$ cat config.mk
export PLATFORM = asap7
export DESIGN_NAME = fifo_sram_ctrl
export DESIGN_NICKNAME = d
export VERILOG_FILES = /design/src/rtl/fifo_sram_ctrl.sv
export SDC_FILE = /design/constraint.sdc
export NUM_CORES = 1
export LEC_CHECK = 0
export BUFFER_PORTS_ARGS = -buffer_cell BUFx2_ASAP7_75t_R
export CORE_ASPECT_RATIO = 1.1
export CORE_MARGIN = 1.2
export CORE_UTILIZATION = 25
export CORNER = TC
export CTS_CLUSTER_DIAMETER = 25
export DETAILED_ROUTE_END_ITERATION = 8
export GPL_ROUTABILITY_DRIVEN = 1
export PLACE_DENSITY = 0.57
export SLEW_MARGIN = 20
export SYNTH_ARGS = -nofsm -noshare
export SYNTH_HDL_FRONTEND = slang
export SYNTH_SLANG_ARGS = --single-unit
$ cat constraint.sdc
# times in ps, capacitances in fF
create_clock -name clk -period 567 [get_ports clk]
set_input_delay 0 -clock clk [delete_from_list [all_inputs] [get_ports clk]]
set_output_delay 0 -clock clk [all_outputs]
set_load 1 [all_outputs]
$ cat src/rtl/fifo_sram_ctrl.sv
// fifo_sram_ctrl
//   Sequencer that turns an external two-port SRAM (one write port, one read
//   port, 1-cycle read latency) into a valid/ready FIFO. It owns the pointers
//   and the occupancy count, drives both SRAM ports, and prefetches read data
//   into a 2-entry output buffer so the consumer side can pop one entry per
//   cycle. Total capacity is SIZE (SRAM) + 2 (output buffer).
//
// Ports
//   clk, rstn                 clock, asynchronous active-low reset
//   flush_i                   synchronous flush, empties the FIFO at the next edge
//   push_val_i/push_rdy_o     producer handshake, push_dat_i carries the entry
//   pop_val_o/pop_rdy_i       consumer handshake, pop_dat_o is the buffer head
//   wr_val_o/wr_adr_o/wr_dat_o  SRAM write port
//   rd_val_o/rd_adr_o         SRAM read request
//   rd_dat_i                  SRAM read data, valid the cycle after rd_val_o
//   lvl_o                     total occupancy (only with FIFO_SRAM_CTRL_LEVEL_EN)
//
// Configuration
//   FIFO_SRAM_CTRL_LEVEL_EN   when defined, adds the registered occupancy
//                             output lvl_o; otherwise the port is absent.

module fifo_sram_ctrl #(
    parameter int  SIZE    = 64,
    parameter int  DATA_WD = 32,
    localparam int SIZE_WD = $clog2(SIZE)
) (
    input  logic               clk,
    input  logic               rstn,
    input  logic               flush_i,
    input  logic               push_val_i,
    output logic               push_rdy_o,
    input  logic [DATA_WD-1:0] push_dat_i,
    output logic               pop_val_o,
    input  logic               pop_rdy_i,
    output logic [DATA_WD-1:0] pop_dat_o,
    output logic               wr_val_o,
    output logic [SIZE_WD-1:0] wr_adr_o,
    output logic [DATA_WD-1:0] wr_dat_o,
    output logic               rd_val_o,
    output logic [SIZE_WD-1:0] rd_adr_o,
    input  logic [DATA_WD-1:0] rd_dat_i
`ifdef FIFO_SRAM_CTRL_LEVEL_EN
    ,
    output logic [SIZE_WD+1:0] lvl_o
`endif
);

    localparam logic [SIZE_WD:0] FULL_CNT = (SIZE_WD+1)'(SIZE);

    logic [SIZE_WD-1:0] wr_ptr;
    logic [SIZE_WD-1:0] rd_ptr;
    logic [SIZE_WD:0]   sram_cnt;
    logic               inflight;
    logic [1:0]         buf_cnt;
    logic [DATA_WD-1:0] buf_mem [2];
    logic               buf_head;
    logic               buf_tail;
    logic               push_fire;
    logic               pop_fire;
    logic [2:0]         buf_occ;

    // Handshakes. push_rdy_o looks only at the registered SRAM count, so a
    // read issued this cycle never frees a slot for a push in the same cycle.
    assign push_rdy_o = (sram_cnt != FULL_CNT) & ~flush_i;
    assign pop_val_o  = (buf_cnt != 2'd0);
    assign pop_dat_o  = buf_mem[buf_head];
    assign push_fire  = push_val_i & push_rdy_o;
    assign pop_fire   = pop_val_o & pop_rdy_i;

    // Buffer slots already spoken for after this cycle's pop: the entries held
    // plus the one returning from the SRAM. A new read is only issued when at
    // least one slot will be free when its data lands, so buf_cnt never
    // exceeds 2. pop_fire implies buf_cnt >= 1, so this cannot underflow.
    assign buf_occ = {1'b0, buf_cnt} + {2'b00, inflight} - {2'b00, pop_fire};

    // sram_cnt counts committed writes only, so a read can never target the
    // address being written in the same cycle.
    assign rd_val_o = (sram_cnt != '0) & ~flush_i & (buf_occ <= 3'd1);

    assign wr_val_o = push_fire;
    assign wr_adr_o = wr_ptr;
    assign wr_dat_o = push_dat_i;
    assign rd_adr_o = rd_ptr;

    // Pointer, count and buffer bookkeeping. A flush drops everything,
    // including data of a read still in flight; buffer contents themselves
    // are left alone since buf_cnt=0 already hides them.
    always_ff @(posedge clk or negedge rstn) begin
        if (!rstn) begin
            wr_ptr     <= '0;
            rd_ptr     <= '0;
            sram_cnt   <= '0;
            inflight   <= 1'b0;
            buf_cnt    <= 2'd0;
            buf_head   <= 1'b0;
            buf_tail   <= 1'b0;
            buf_mem[0] <= '0;
            buf_mem[1] <= '0;
        end else if (flush_i) begin
            wr_ptr   <= '0;
            rd_ptr   <= '0;
            sram_cnt <= '0;
            inflight <= 1'b0;
            buf_cnt  <= 2'd0;
            buf_head <= 1'b0;
            buf_tail <= 1'b0;
        end else begin
            if (push_fire) begin
                wr_ptr <= wr_ptr + 1'b1;
            end
            if (rd_val_o) begin
                rd_ptr <= rd_ptr + 1'b1;
            end
            sram_cnt <= sram_cnt + (SIZE_WD+1)'(push_fire) - (SIZE_WD+1)'(rd_val_o);
            inflight <= rd_val_o;
            if (inflight) begin
                buf_mem[buf_tail] <= rd_dat_i;
                buf_tail          <= ~buf_tail;
            end
            if (pop_fire) begin
                buf_head <= ~buf_head;
            end
            buf_cnt <= buf_cnt + 2'(inflight) - 2'(pop_fire);
        end
    end

`ifdef FIFO_SRAM_CTRL_LEVEL_EN
    logic [SIZE_WD+1:0] lvl_q;

    // sram_cnt + inflight + buf_cnt only changes by push_fire - pop_fire, so
    // tracking that delta keeps lvl_o registered without a wide adder.
    always_ff @(posedge clk or negedge rstn) begin
        if (!rstn) begin
            lvl_q <= '0;
        end else if (flush_i) begin
            lvl_q <= '0;
        end else begin
            lvl_q <= lvl_q + (SIZE_WD+2)'(push_fire) - (SIZE_WD+2)'(pop_fire);
        end
    end

    assign lvl_o = lvl_q;
`endif

endmodule

After elaboration in Yosys (flattened, before gate mapping). Index checks and enable logic that the tools add are counted.

Flip-flop bits (word level): 88. Input port bits: 69. Output and inout port bits: 80.

Add/sub/neg operators: 8. $lt $le $gt $ge: 4. Equal/unequal tests: 1. Multiplexer cells: 17. Bitwise gates (word level): 10. Reductions and logical operators: 8.

Operators by type and width (count): $mux W32 (4); $bwmux W64 (1); $demux W32 S1 (1); $mux W6 (4); $add A6 B1 Y6 const B (2); $reduce_bool A2 Y1 (5); $add A7 B1 Y7 (1); $mux W7 (1); $ne A7 B7 Y1 const B (1); $reduce_bool A7 Y1 (1); $sub A7 B1 Y7 (1); $and A1 B1 Y1 (5); $mux W1 (5); $ge A2 B2 Y1 const B (2); $not A1 Y2 (2); $add A2 B1 Y3 (1); $le A3 B1 Y1 const B (1); $not A1 Y1 (3); $sub A3 B1 Y3 (1); $add A2 B1 Y2 (1); $lt A2 B1 Y1 const B (1); $mux W2 (1); $reduce_and A2 Y1 (1); $sub A2 B1 Y2 (1); $logic_and A1 B1 Y1 (1).

Depth between registers and ports, before layout. Gate-level depths: netlist of the first run.

Word-level depth: 7. Gate-level depth with buffers: 14.

Worst setup path after synthesis of the first run. Ideal clock, no wire load.

Path type: register to register. Start point: register sram_cnt[2]. End point: register sram_cnt[6]. Arrival time: 416.4 ps. Required time: 548.2 ps. Setup slack: 131.8 ps. Stages on the path, launching flop included: 14. Cell sequence: DFFASRHQNx1 > AND4x2 > AOI21x1 > NAND2x2 > INVx3 > XNOR2x1 > NAND2x1 > FAx1 > INVx1 > OR4x1 > OR3x1 > OA21x2 > XNOR2x2 > AND2x2.

Elaborated cells between the ends (all ways): 9. Those cells by class: add/sub: 2; eq/ne: 1; mux: 1; bitwise: 4; reduce/logical: 1.

RTL lines: start, declared (RTL line 52) `logic [SIZE_WD:0] sram_cnt;`; start signal, assigned (RTL line 114) `sram_cnt <= sram_cnt + (SIZE_WD+1)'(push_fire) - (SIZE_WD+1)'(rd_val_o);`; $reduce_bool A7 Y1 (RTL line 78) `assign rd_val_o = (sram_cnt != '0) & ~flush_i & (buf_occ <= 3'd1);`; $and A1 B1 Y1 (2 in a row) (RTL line 78); via rd_val_o (RTL line 39) `output logic rd_val_o,`; $sub A7 B1 Y7 (RTL line 114); $mux W7 (RTL line 99) `end else if (flush_i) begin`.

The timed path passes the listed nets, and every way through them passes these cells. A chain may end at the register's enable or synchronous reset.

Worst setup path after layout of the first run.
Start point: register sram_cnt[2]. End point: register sram_cnt[6].

Cells in the longest elaborated chain, start to end: 6. Elaborated cells between the ends (all ways): 9. Those cells by class: add/sub: 2; eq/ne: 1; mux: 1; bitwise: 4; reduce/logical: 1.

Ends and longest elaborated chain: $ne A7 B7 Y1 (RTL line 64) `assign push_rdy_o = (sram_cnt != FULL_CNT) & ~flush_i;`; $and A1 B1 Y1 (RTL line 64); $and A1 B1 Y1 (RTL line 67) `assign push_fire = push_val_i & push_rdy_o;`; $add A7 B1 Y7 (RTL line 114); $sub A7 B1 Y7 * (RTL line 114); $mux W7 * (RTL line 99).

Every way passes the cells marked *; elsewhere a longest branch is shown, timed or not.

==> impl_metrics.json, run 1 <==
{
  "status": "finished, final reports clean",
  "reg2reg_from": "sram_cnt[2]$_DFF_PN0_",
  "grt_usage_pct": 4.95,
  "final_nets": 838,
  "reg2reg_to": "sram_cnt[6]$_DFF_PN0_",
  "fp-row-count": 63,
  "dr.first_iter.drc_count": 123,
  "cts_setup_buffers": 0,
  "start_kind": "register",
  "worstSetupPathType": "reg -> reg",
  "cts.reportedPaths.clkPinSlew_ps": 25,
  "io_pins": 149,
  "crit_path_end_kind": "register",
  "layout_commonest_cell": "BUFx2",
  "grt_overflow": 0,
  "period_needed_ps": 464,
  "cts_tree": "done",
  "die_width_um": 18.1,
  "clock_latency_ps": 65,
  "post-place-ws_ps": 106,
  "io_buffer_count": 84,
  "final_cell_mix": "BUFx2 (226), DFFASRHQNx1 (88), TIEHIx1 (88)",
  "final_util_pct": 33.9,
  "placed_cells": 739,
  "synthTopCellsByArea": "DFFASRHQNx1 (49%), AO21x1 (8.6%), OA21x2 (6.2%)",
  "path_cells": "AND4x2, AOI21x1, NAND2x2, INVx3, XNOR2x1, NAND2x1, FAx1, INVx1, OR4x1, OR3x1, OA21x2, XNOR2x2, AND2x2",
  "numCtsBuffers": 9,
  "wl_per_cell_um": 1.58,
  "setup_ws_ps": 103,
  "via_count": 5012,
  "synth_cells": 492,
  "dp.final_hpwl_um": 898,
  "ys.flop_type": "DFFASRHQNx1",
  "wirelength_mm": 1.42,
  "ff2ff_setup_slack_ps": 103,
  "grt_pass1_vias": 4848,
  "grt_pass1_wl_mm": 2.27,
  "reg2reg_depth": 13,
  "tritoncts_num_sinks": 88,
  "seq_area_frac_synth_pct": 49.2,
  "crit_family": "simple AND/OR/NAND/NOR gates",
  "ys_warn_count": 1,
  "cp_max_fo": 7,
  "core-area_um2": 266,
  "start_util_pct": 25.5,
  "holdPathEnd": "wr_dat_o[1]",
  "postSynthRegisterBits": 88,
  "skew_ps": 4.04,
  "powerDensity_nw_per_um2": 10600,
  "max-cap-violations": 0,
  "hold_violations": 0,
  "die_area_um2": 356,
  "max_clock_freq_mhz": 2150,
  "layout-drive-gt1-share_pct": 45.2,
  "nFillCells": 1321,
  "syn2layout_area_growth_pct": 33.2,
  "max_stage_delay_ps": 83,
  "synth_top_cell_area_share_pct": 49.2,
  "cp_slowest_cell": "DFFASRHQNx1",
  "async_flop_share_pct": 100,
  "fin_crit_sh_pct": 81.9,
  "root_buffer": "BUFx4",
  "rsz0062_at_grt": "no",
  "ir_worst_vdd_mv": 2.83,
  "relSlewSlack_pct": 33.0,
  "required_ps": 618,
  "arrival_ps": 515,
  "grt_max_degree": 46,
  "die_h_um": 19.7,
  "ys_types": 31,
  "via_per_inst": 5.58,
  "hold_slack_ps": 0.0204,
  "slew_violations": 0,
  "syn-cell-area_um2": 67.9,
  "drc": 0,
  "first_pass_iters": 2,
  "worstHoldPathCells": 0,
  "fin_setup_tns_ps": 0,
  "antenna_left": 0,
  "synth_largest_area_cell": "DFFASRHQNx1",
  "path_buf_inv": 2,
  "fin_cells": 898,
  "setup_violations": 0,
  "place.gp.congestion": 0.503,
  "p_leak_nw": 60.7,
  "holdCritStartpoint": "push_dat_i[1]",
  "hold_class": "in -> out",
  "syn_area_per_cell_um2": 0.138,
  "cts.path.max_buffers": 2,
  "htreeDepth": 3,
  "worst_slew_pin_slew_ps": 214,
  "antenna_cells": 0
}
per-stage QoR:
stage / cell area (µm²) / power (W)
after floorplan: 71.7 / 0.000703
after global placement: 77.9 / 0.000787
after detailed placement: 77.9 / 0.000788
after CTS: 89.7 / 0.000961
after global routing: 90.4 / 0.000999
final: 90.4 / 0.000954
logic make-up (layout without fill, tap and decap cells):
group,Yosys count,after routing,synth area share [%]
compound gates,118,118,16.8
xor+xnor,14,14,3.39
fa+ha+maj,1,1,0.301
buf+inv,116,309,9.99
flops,88,88,49.2
other cells,1,88,0.0645
simple gates,154,154,20.3
state kept, by name (all words and copies together), names as in the netlist:
name and flops:
buf_cnt 2, buf_head 1, buf_mem 64, buf_tail 1
inflight 1, rd_adr_o 6, sram_cnt 7, wr_adr_o 6
synth_stat cells, types with 2 or more instances:
cell type / count
OR3x1: 11
OAI21x1: 3
OA21x2: 41
DFFASRHQNx1: 88
AOI21x1: 2
XNOR2x1: 4
NAND2x1: 45
OR5x1: 2
OR4x1: 4
BUFx2: 54
INVx1: 60
NOR2x1: 31
AO21x1: 67
XNOR2x2: 9
AND2x2: 44
AND3x1: 12
worst reg2reg max path: stages, from the launching register on:
cell and delay [ps]:
DFFASRHQNx1 83, AND4x2 54, AOI21x1 30, NAND2x2 32, INVx3 19, XNOR2x1 23, NAND2x1 18, FAx1 40
INVx1 16, OR4x1 40, OR3x1 31, OA21x2 18, XNOR2x2 28, AND2x2 19
what timing repair did:
action,4_1_cts,5_1_grt
endpoints found under the hold margin,114,6
hold buffers,136,6
setup endpoints to repair,0,0
resized for setup,0,0
final cells by class:
class	instances	area, µm²	share of cell area (%)
Sequential cell	88	33.4	36.9
Clock buffer	14	1.78	1.97
Tap cell	126	3.67	4.07
Tie cell	88	3.85	4.26
Clock inverter	1	0.0729	0.0807
Multi-Input combinational cell	287	27.7	30.6
Timing Repair Buffer	233	17.3	19.1
Inverter	61	2.70	2.98
power breakdown:
| group | internal (W) | leakage [nW] | switching, W | total (W) |
|---|---|---|---|---|
| logic | 0.000294 | 43.9 | 0.000199 | 0.000493 |
| clock network | 0.0000590 | 2.38 | 0.0000606 | 0.000120 |
| registers | 0.000283 | 14.5 | 0.0000590 | 0.000342 |
worst max path at each step:
stage,from,end,cells past startpoint
floorplan,sram_cnt[2]$_DFF_PN0_,sram_cnt[6]$_DFF_PN0_,13
global placement,sram_cnt[2]$_DFF_PN0_,sram_cnt[6]$_DFF_PN0_,13
detailed placement,sram_cnt[2]$_DFF_PN0_,sram_cnt[6]$_DFF_PN0_,13
CTS,sram_cnt[2]$_DFF_PN0_,sram_cnt[6]$_DFF_PN0_,13
global route,sram_cnt[2]$_DFF_PN0_,sram_cnt[6]$_DFF_PN0_,13
finish,sram_cnt[2]$_DFF_PN0_,sram_cnt[6]$_DFF_PN0_,13
per-layer routing:
layer	track usage, %	routed length [µm]	vias to the layer above
M5	1.57	58	14
M4	1.97	118	102
M2	10.8	567	2710
M3	9.79	676	203
M1	-	-	1983
M7	0	0	-
M6	0.124	1	0
(Power assumes the default switching activity.)
==> run 2, diff against run 1 <==
ABC_AREA = 1   (was default)
clock period = 440 ps   (was 567 ps; I/O delays follow)
==> run 2 against run 1 <==
Register-to-register slack got worse by 38 ps. Routed wire length decreased by 1.2%. Synthesized cell count increased by 4.9%. Clock power increased by 18%. Critical endpoint unchanged.
==> impl_metrics.json, run 2 <==
{
  "status": "finished, final reports clean",
  "first_pass_iters": 2,
  "final_nets": 873,
  "grt_pass1_wl_mm": 2.27,
  "crit_family": "simple AND/OR/NAND/NOR gates",
  "cts_tree": "done",
  "max_stage_delay_ps": 86,
  "relSlewSlack_pct": 60.4,
  "largestRegisters": "buf_mem (64), sram_cnt (7)",
  "netlist_top_cells_count": "DFFASRHQNx1 (88), AO21x1 (78), NOR2x1 (76)",
  "wl_m2_um": 601,
  "fin_setup_tns_ps": 0,
  "fp-row-count": 64,
  "root_buffer": "BUFx4",
  "route.m3.wl_um": 658,
  "cp_max_fo": 7,
  "synth_cells": 516,
  "die_area_um2": 363,
  "arrival_ps": 424,
  "die_width_um": 18.3,
  "skew_ps": 4.89,
  "hold_slack_ps": 0.0207,
  "grt_overflow": 0,
  "numCtsBuffers": 9,
  "syn2layout_area_growth_pct": 33.7,
  "powerDensity_nw_per_um2": 13200,
  "worstSetupPathType": "reg -> reg",
  "antenna_cells": 0,
  "hold_class": "in -> out",
  "io_buffer_count": 84,
  "top_register": "buf_mem",
  "seqCellArea_um2": 33.4,
  "clock_latency_ps": 67,
  "seq_area_frac_synth_pct": 48.2,
  "start_util_pct": 25.3,
  "setup_violations": 0,
  "period_needed_ps": 375,
  "final_cell_mix": "BUFx2 (238), DFFASRHQNx1 (88), TIEHIx1 (88)",
  "final_area_um2": 92.6,
  "max-cap-violations": 0,
  "dr.first_iter.drc_count": 95,
  "ys_types": 30,
  "dp.final_hpwl_um": 904,
  "synth_top_cell_area_share_pct": 48.2,
  "async_flop_share_pct": 100,
  "drc": 0,
  "ys.flop_type": "DFFASRHQNx1",
  "wirelength_mm": 1.41,
  "dpl_cell_area_um2": 79.4,
  "p_leak_nw": 60.9,
  "io_pins": 149,
  "required_ps": 489,
  "synthTopCellsByArea": "DFFASRHQNx1 (48%), AO21x1 (9.9%), NOR2x1 (9.6%)",
  "start_kind": "register",
  "grt_usage_pct": 4.83,
  "dr.max_layer_used": "M6",
  "multi_input_area_um2": 28.4,
  "syn_area_per_cell_um2": 0.134,
  "worst_slew_pin_slew_ps": 127,
  "via_per_inst": 5.44,
  "syn-cell-area_um2": 69.2,
  "core-area_um2": 273,
  "rsz0062_at_grt": "no",
  "path_cells": "AND2x4, NAND2x1, OAI21x1, INVx5, NAND2x2, NOR2x2, OAI21x1, FAx1, AND3x1, NOR2x1, XOR2x2, NOR2x1",
  "layout_commonest_cell": "BUFx2",
  "fin_crit_sh_pct": 85.3,
  "slew_violations": 0,
  "path_buf_inv": 1,
  "yosysMostFrequentCell": "DFFASRHQNx1",
  "ir_worst_vdd_mv": 3.61,
  "grt_max_degree": 66,
  "max_clock_freq_mhz": 2670,
  "crit_path_end_kind": "register",
  "cts.reportedPaths.clkPinSlew_ps": 27,
  "layout-drive-gt1-share_pct": 40.4,
  "nFillCells": 1369,
  "synth_largest_area_cell": "DFFASRHQNx1",
  "via_count": 5084,
  "wl_per_cell_um": 1.50,
  "m4_wirelength_um": 93,
  "place.gp.congestion": 0.492,
  "cp_slowest_cell": "DFFASRHQNx1",
  "hold_violations": 0,
  "cts.path.max_buffers": 2,
  "largest_register_ffs": 64,
  "postSynthRegisterBits": 88,
  "htreeDepth": 3,
  "grt_pass1_vias": 4916,
  "tritoncts_num_sinks": 88,
  "ys_warn_count": 1,
  "antenna_left": 0,
  "die_h_um": 19.9
}
[run 2: repair_timing]
action | in CTS | in global routing
endpoints found under the hold margin | 143 | 12
setup buffers | 0 | 0
endpoints found under the setup margin | 0 | 0
hold buffers | 144 | 12
[run 2: cells by family (layout without fill, tap and decap cells)]
kind of cell,count (synthesis),count (layout),synth area share [%]
xor+xnor,7,7,1.62
flops,88,88,48.2
buf+inv,129,333,10.8
simple gates,153,153,19.8
other cells,1,88,0.0632
fa+ha+maj,1,1,0.295
compound gates,137,137,19.2
[run 2: worst reg2reg max path: stages, from the launching register on]
cell	delay, ps
DFFASRHQNx1	86
AND2x4	32
NAND2x1	16
OAI21x1	26
INVx5	14
NAND2x2	19
NOR2x2	20
OAI21x1	17
FAx1	43
AND3x1	37
NOR2x1	12
XOR2x2	27
NOR2x1	9
[run 2: layer usage]
layer | global-route usage (%) | vias to the layer above
M7 | 0 | -
M3 | 9.30 | 214
M1 | - | 2066
M2 | 10.9 | 2686
M5 | 1.72 | 14
M6 | 0.136 | 0
M4 | 1.61 | 104
[run 2: final timing paths]
kind,from,endpoint,slack [ps],cells after the start
min in group asynchronous,rstn,buf_mem[59]$_DFFE_PN0P_,10,6
worst min register to register,wr_adr_o[3]$_DFFE_PN0P_,wr_adr_o[3]$_DFFE_PN0P_,57,1
worst max register to register,sram_cnt[2]$_DFF_PN0_,sram_cnt[6]$_DFF_PN0_,65,12
worst max-delay path,sram_cnt[2]$_DFF_PN0_,sram_cnt[6]$_DFF_PN0_,65,12
max in group asynchronous,rstn,sram_cnt[1]$_DFF_PN0_,357,7
worst min-delay path,push_dat_i[1],wr_dat_o[1],0.02,0
[run 2: stage by stage]
step	total power (W)	util, %	worst slack [ps]	cells
floorplan	0.000916	-	84.5	603
global placement	0.00102	29.1	66.0	764
detailed placement	0.00102	29.1	62.7	764
CTS	0.00123	33.5	61.7	923
global route	0.00128	33.9	42.3	935
finish	0.00122	33.9	64.9	935
[run 2: area by class of cell]
class	count	area share (%)
multi-input combinational	298	30.6
tap	128	4.03
sequential	88	36.0
clock inverter	4	0.347
inverter	73	3.61
timing repair buffer	245	19.8
tie	88	4.16
clock buffer	11	1.43
[run 2: power by group]
part           internal [W]  switching, W  total (W)
sequential         0.000369     0.0000852   0.000455
combinational      0.000355      0.000272   0.000627
clock             0.0000599     0.0000821   0.000142
==> run 3, diff against run 2 <==
CORE_UTILIZATION = 47   (was 25)
PLACE_DENSITY = 0.84   (was 0.57)
==> run 3 against run 2 <==
Design area down 2.4%. Cell count decreased by 5.1%. Die area is 42% lower. Flip-flop and latch count is the same. Sequential share of layout area increased by 0.88 points. First-iteration DRC count increased by 3.2%. Routed wire length is 0.43% higher. Critical path depth unchanged. Worst setup slack got worse by 2.2 ps. Non-clock buffer count is 13 lower. Maximum frequency is 0.58% lower. Critical endpoint unchanged. Largest cell class unchanged. Largest power group unchanged.
==> impl_metrics.json, run 3 (synthesis results as in run 2) <==
{
  "grt_pass1_wl_mm": 2.34,
  "grt_max_degree": 60,
  "worst_slew_pin_slew_ps": 145,
  "reg2reg_depth": 12,
  "largest_register_ffs": 64,
  "layout-drive-gt1-share_pct": 39.5,
  "via_per_inst": 5.91,
  "dpl_cell_area_um2": 78.4,
  "drc": 0,
  "start_util_pct": 48.4,
  "setup_violations": 0,
  "syn2layout_area_growth_pct": 30.5,
  "die_h_um": 15.1,
  "cts_tree": "done",
  "reg2reg_to": "sram_cnt[6]$_DFF_PN0_",
  "hold_slack_ps": 0.0202,
  "die_area_um2": 211,
  "top_register": "buf_mem",
  "worstSetupPathType": "reg -> reg",
  "io_pins": 149,
  "rsz0062_at_grt": "no",
  "relSlewSlack_pct": 54.6,
  "skew_ps": 4.02,
  "start_kind": "register",
  "antenna_cells": 0,
  "numCtsBuffers": 9,
  "antenna_left": 0,
  "powerDensity_nw_per_um2": 13500,
  "fp-row-count": 46,
  "holdPathEnd": "wr_dat_o[25]",
  "final_cell_mix": "BUFx2 (227), DFFASRHQNx1 (88), TIEHIx1 (88)",
  "slew_violations": 0,
  "cp_max_fo": 7,
  "clock_latency_ps": 65,
  "wirelength_mm": 1.41,
  "arrival_ps": 425,
  "final_area_um2": 90.4,
  "via_count": 5238,
  "final_nets": 860,
  "status": "finished, final reports clean",
  "reg2reg_from": "sram_cnt[2]$_DFF_PN0_",
  "tritoncts_num_sinks": 88,
  "total_power_w": 0.00122,
  "die_width_um": 14.0,
  "period_needed_ps": 377,
  "worstHoldPathCells": 0,
  "ff2ff_setup_slack_ps": 63,
  "holdCritStartpoint": "push_dat_i[25]",
  "cts_setup_buffers": 0,
  "wl_per_cell_um": 1.59,
  "grt_usage_pct": 8.38,
  "crit_path_end_kind": "register",
  "fin_setup_tns_ps": 0,
  "place.gp.congestion": 0.526,
  "hold_violations": 0,
  "htreeDepth": 3,
  "ir_worst_vdd_mv": 3.11,
  "hold_class": "in -> out",
  "dp.final_hpwl_um": 911,
  "first_pass_iters": 4,
  "root_buffer": "BUFx4",
  "required_ps": 487,
  "fin_crit_sh_pct": 85.8,
  "core-area_um2": 143,
  "layout_commonest_cell": "BUFx2",
  "grt_pass1_vias": 5236,
  "p_leak_nw": 59.5,
  "cts.reportedPaths.clkPinSlew_ps": 26,
  "dr.first_iter.drc_count": 98,
  "cts.path.max_buffers": 2,
  "io_buffer_count": 84,
  "largestRegisters": "buf_mem (64), sram_cnt (7)",
  "max-cap-violations": 0,
  "grt_overflow": 0,
  "max_clock_freq_mhz": 2650
}
## run 3: final cells by class
cell class	count	area (µm²)
Fill cell	692	52.5
Sequential cell	88	33.4
Multi-Input combinational cell	298	28.4
Timing Repair Buffer	232	17.2
Tie cell	88	3.85
Inverter	73	3.34
Tap cell	92	2.68
Clock buffer	14	1.41
Clock inverter	2	0.160
## run 3: power by group
| group | leakage (nW) | internal [W] | switching, W | total (W) |
|---|---|---|---|---|
| Sequential | 15.2 | 0.000370 | 0.0000895 | 0.000459 |
| Clock | 1.83 | 0.0000572 | 0.0000770 | 0.000134 |
| Combinational | 42.4 | 0.000353 | 0.000278 | 0.000631 |
| Total | 59.5 | 0.000780 | 0.000444 | 0.00122 |
## run 3: what timing repair did
action | in CTS | in global routing
setup endpoints to repair | 0 | 0
hold buffers | 140 | 1
hold endpoints to repair | 138 | 1
## run 3: worst max-delay path by stage
| stage | start | endpoint | slack, ps | cells past startpoint |
|---|---|---|---|---|
| after detailed placement | sram_cnt[2]$_DFF_PN0_ | sram_cnt[6]$_DFF_PN0_ | 65 | 12 |
| after global placement | sram_cnt[2]$_DFF_PN0_ | sram_cnt[6]$_DFF_PN0_ | 74 | 12 |
| after global routing | sram_cnt[2]$_DFF_PN0_ | sram_cnt[6]$_DFF_PN0_ | 48 | 12 |
| final | sram_cnt[2]$_DFF_PN0_ | sram_cnt[6]$_DFF_PN0_ | 63 | 12 |
| after floorplan | sram_cnt[2]$_DFF_PN0_ | sram_cnt[6]$_DFF_PN0_ | 84 | 11 |
| after CTS | sram_cnt[2]$_DFF_PN0_ | sram_cnt[6]$_DFF_PN0_ | 63 | 12 |
## run 3: worst max-delay path: stages (launching register included)
cell         delay, ps
DFFASRHQNx1         86
AND2x4              32
NAND2x1             16
OAI21x1             26
INVx5               13
NAND2x2             19
NOR2x2              20
OAI21x1             17
FAx1                41
AND3x1              36
NOR2x1              12
XOR2x2              28
NOR2x1              10
## run 3: layer usage
| metal | track usage (%) | up-vias | wire, µm |
|---|---|---|---|
| M7 | 0 | - | 0 |
| M1 | - | 2041 | - |
| M6 | 0.425 | 0 | 4 |
| M5 | 3.33 | 20 | 71 |
| M3 | 17.5 | 267 | 714 |
| M2 | 17.5 | 2804 | 488 |
| M4 | 2.37 | 106 | 134 |
## run 3: through the flow
stage	instances	setup slack [ps]	utilization, %
floorplan	603	84.5	-
global placement	730	74.0	54.9
detailed placement	730	64.6	54.9
CTS	886	63.3	63.2
global route	887	48.4	63.2
finish	887	62.7	63.2
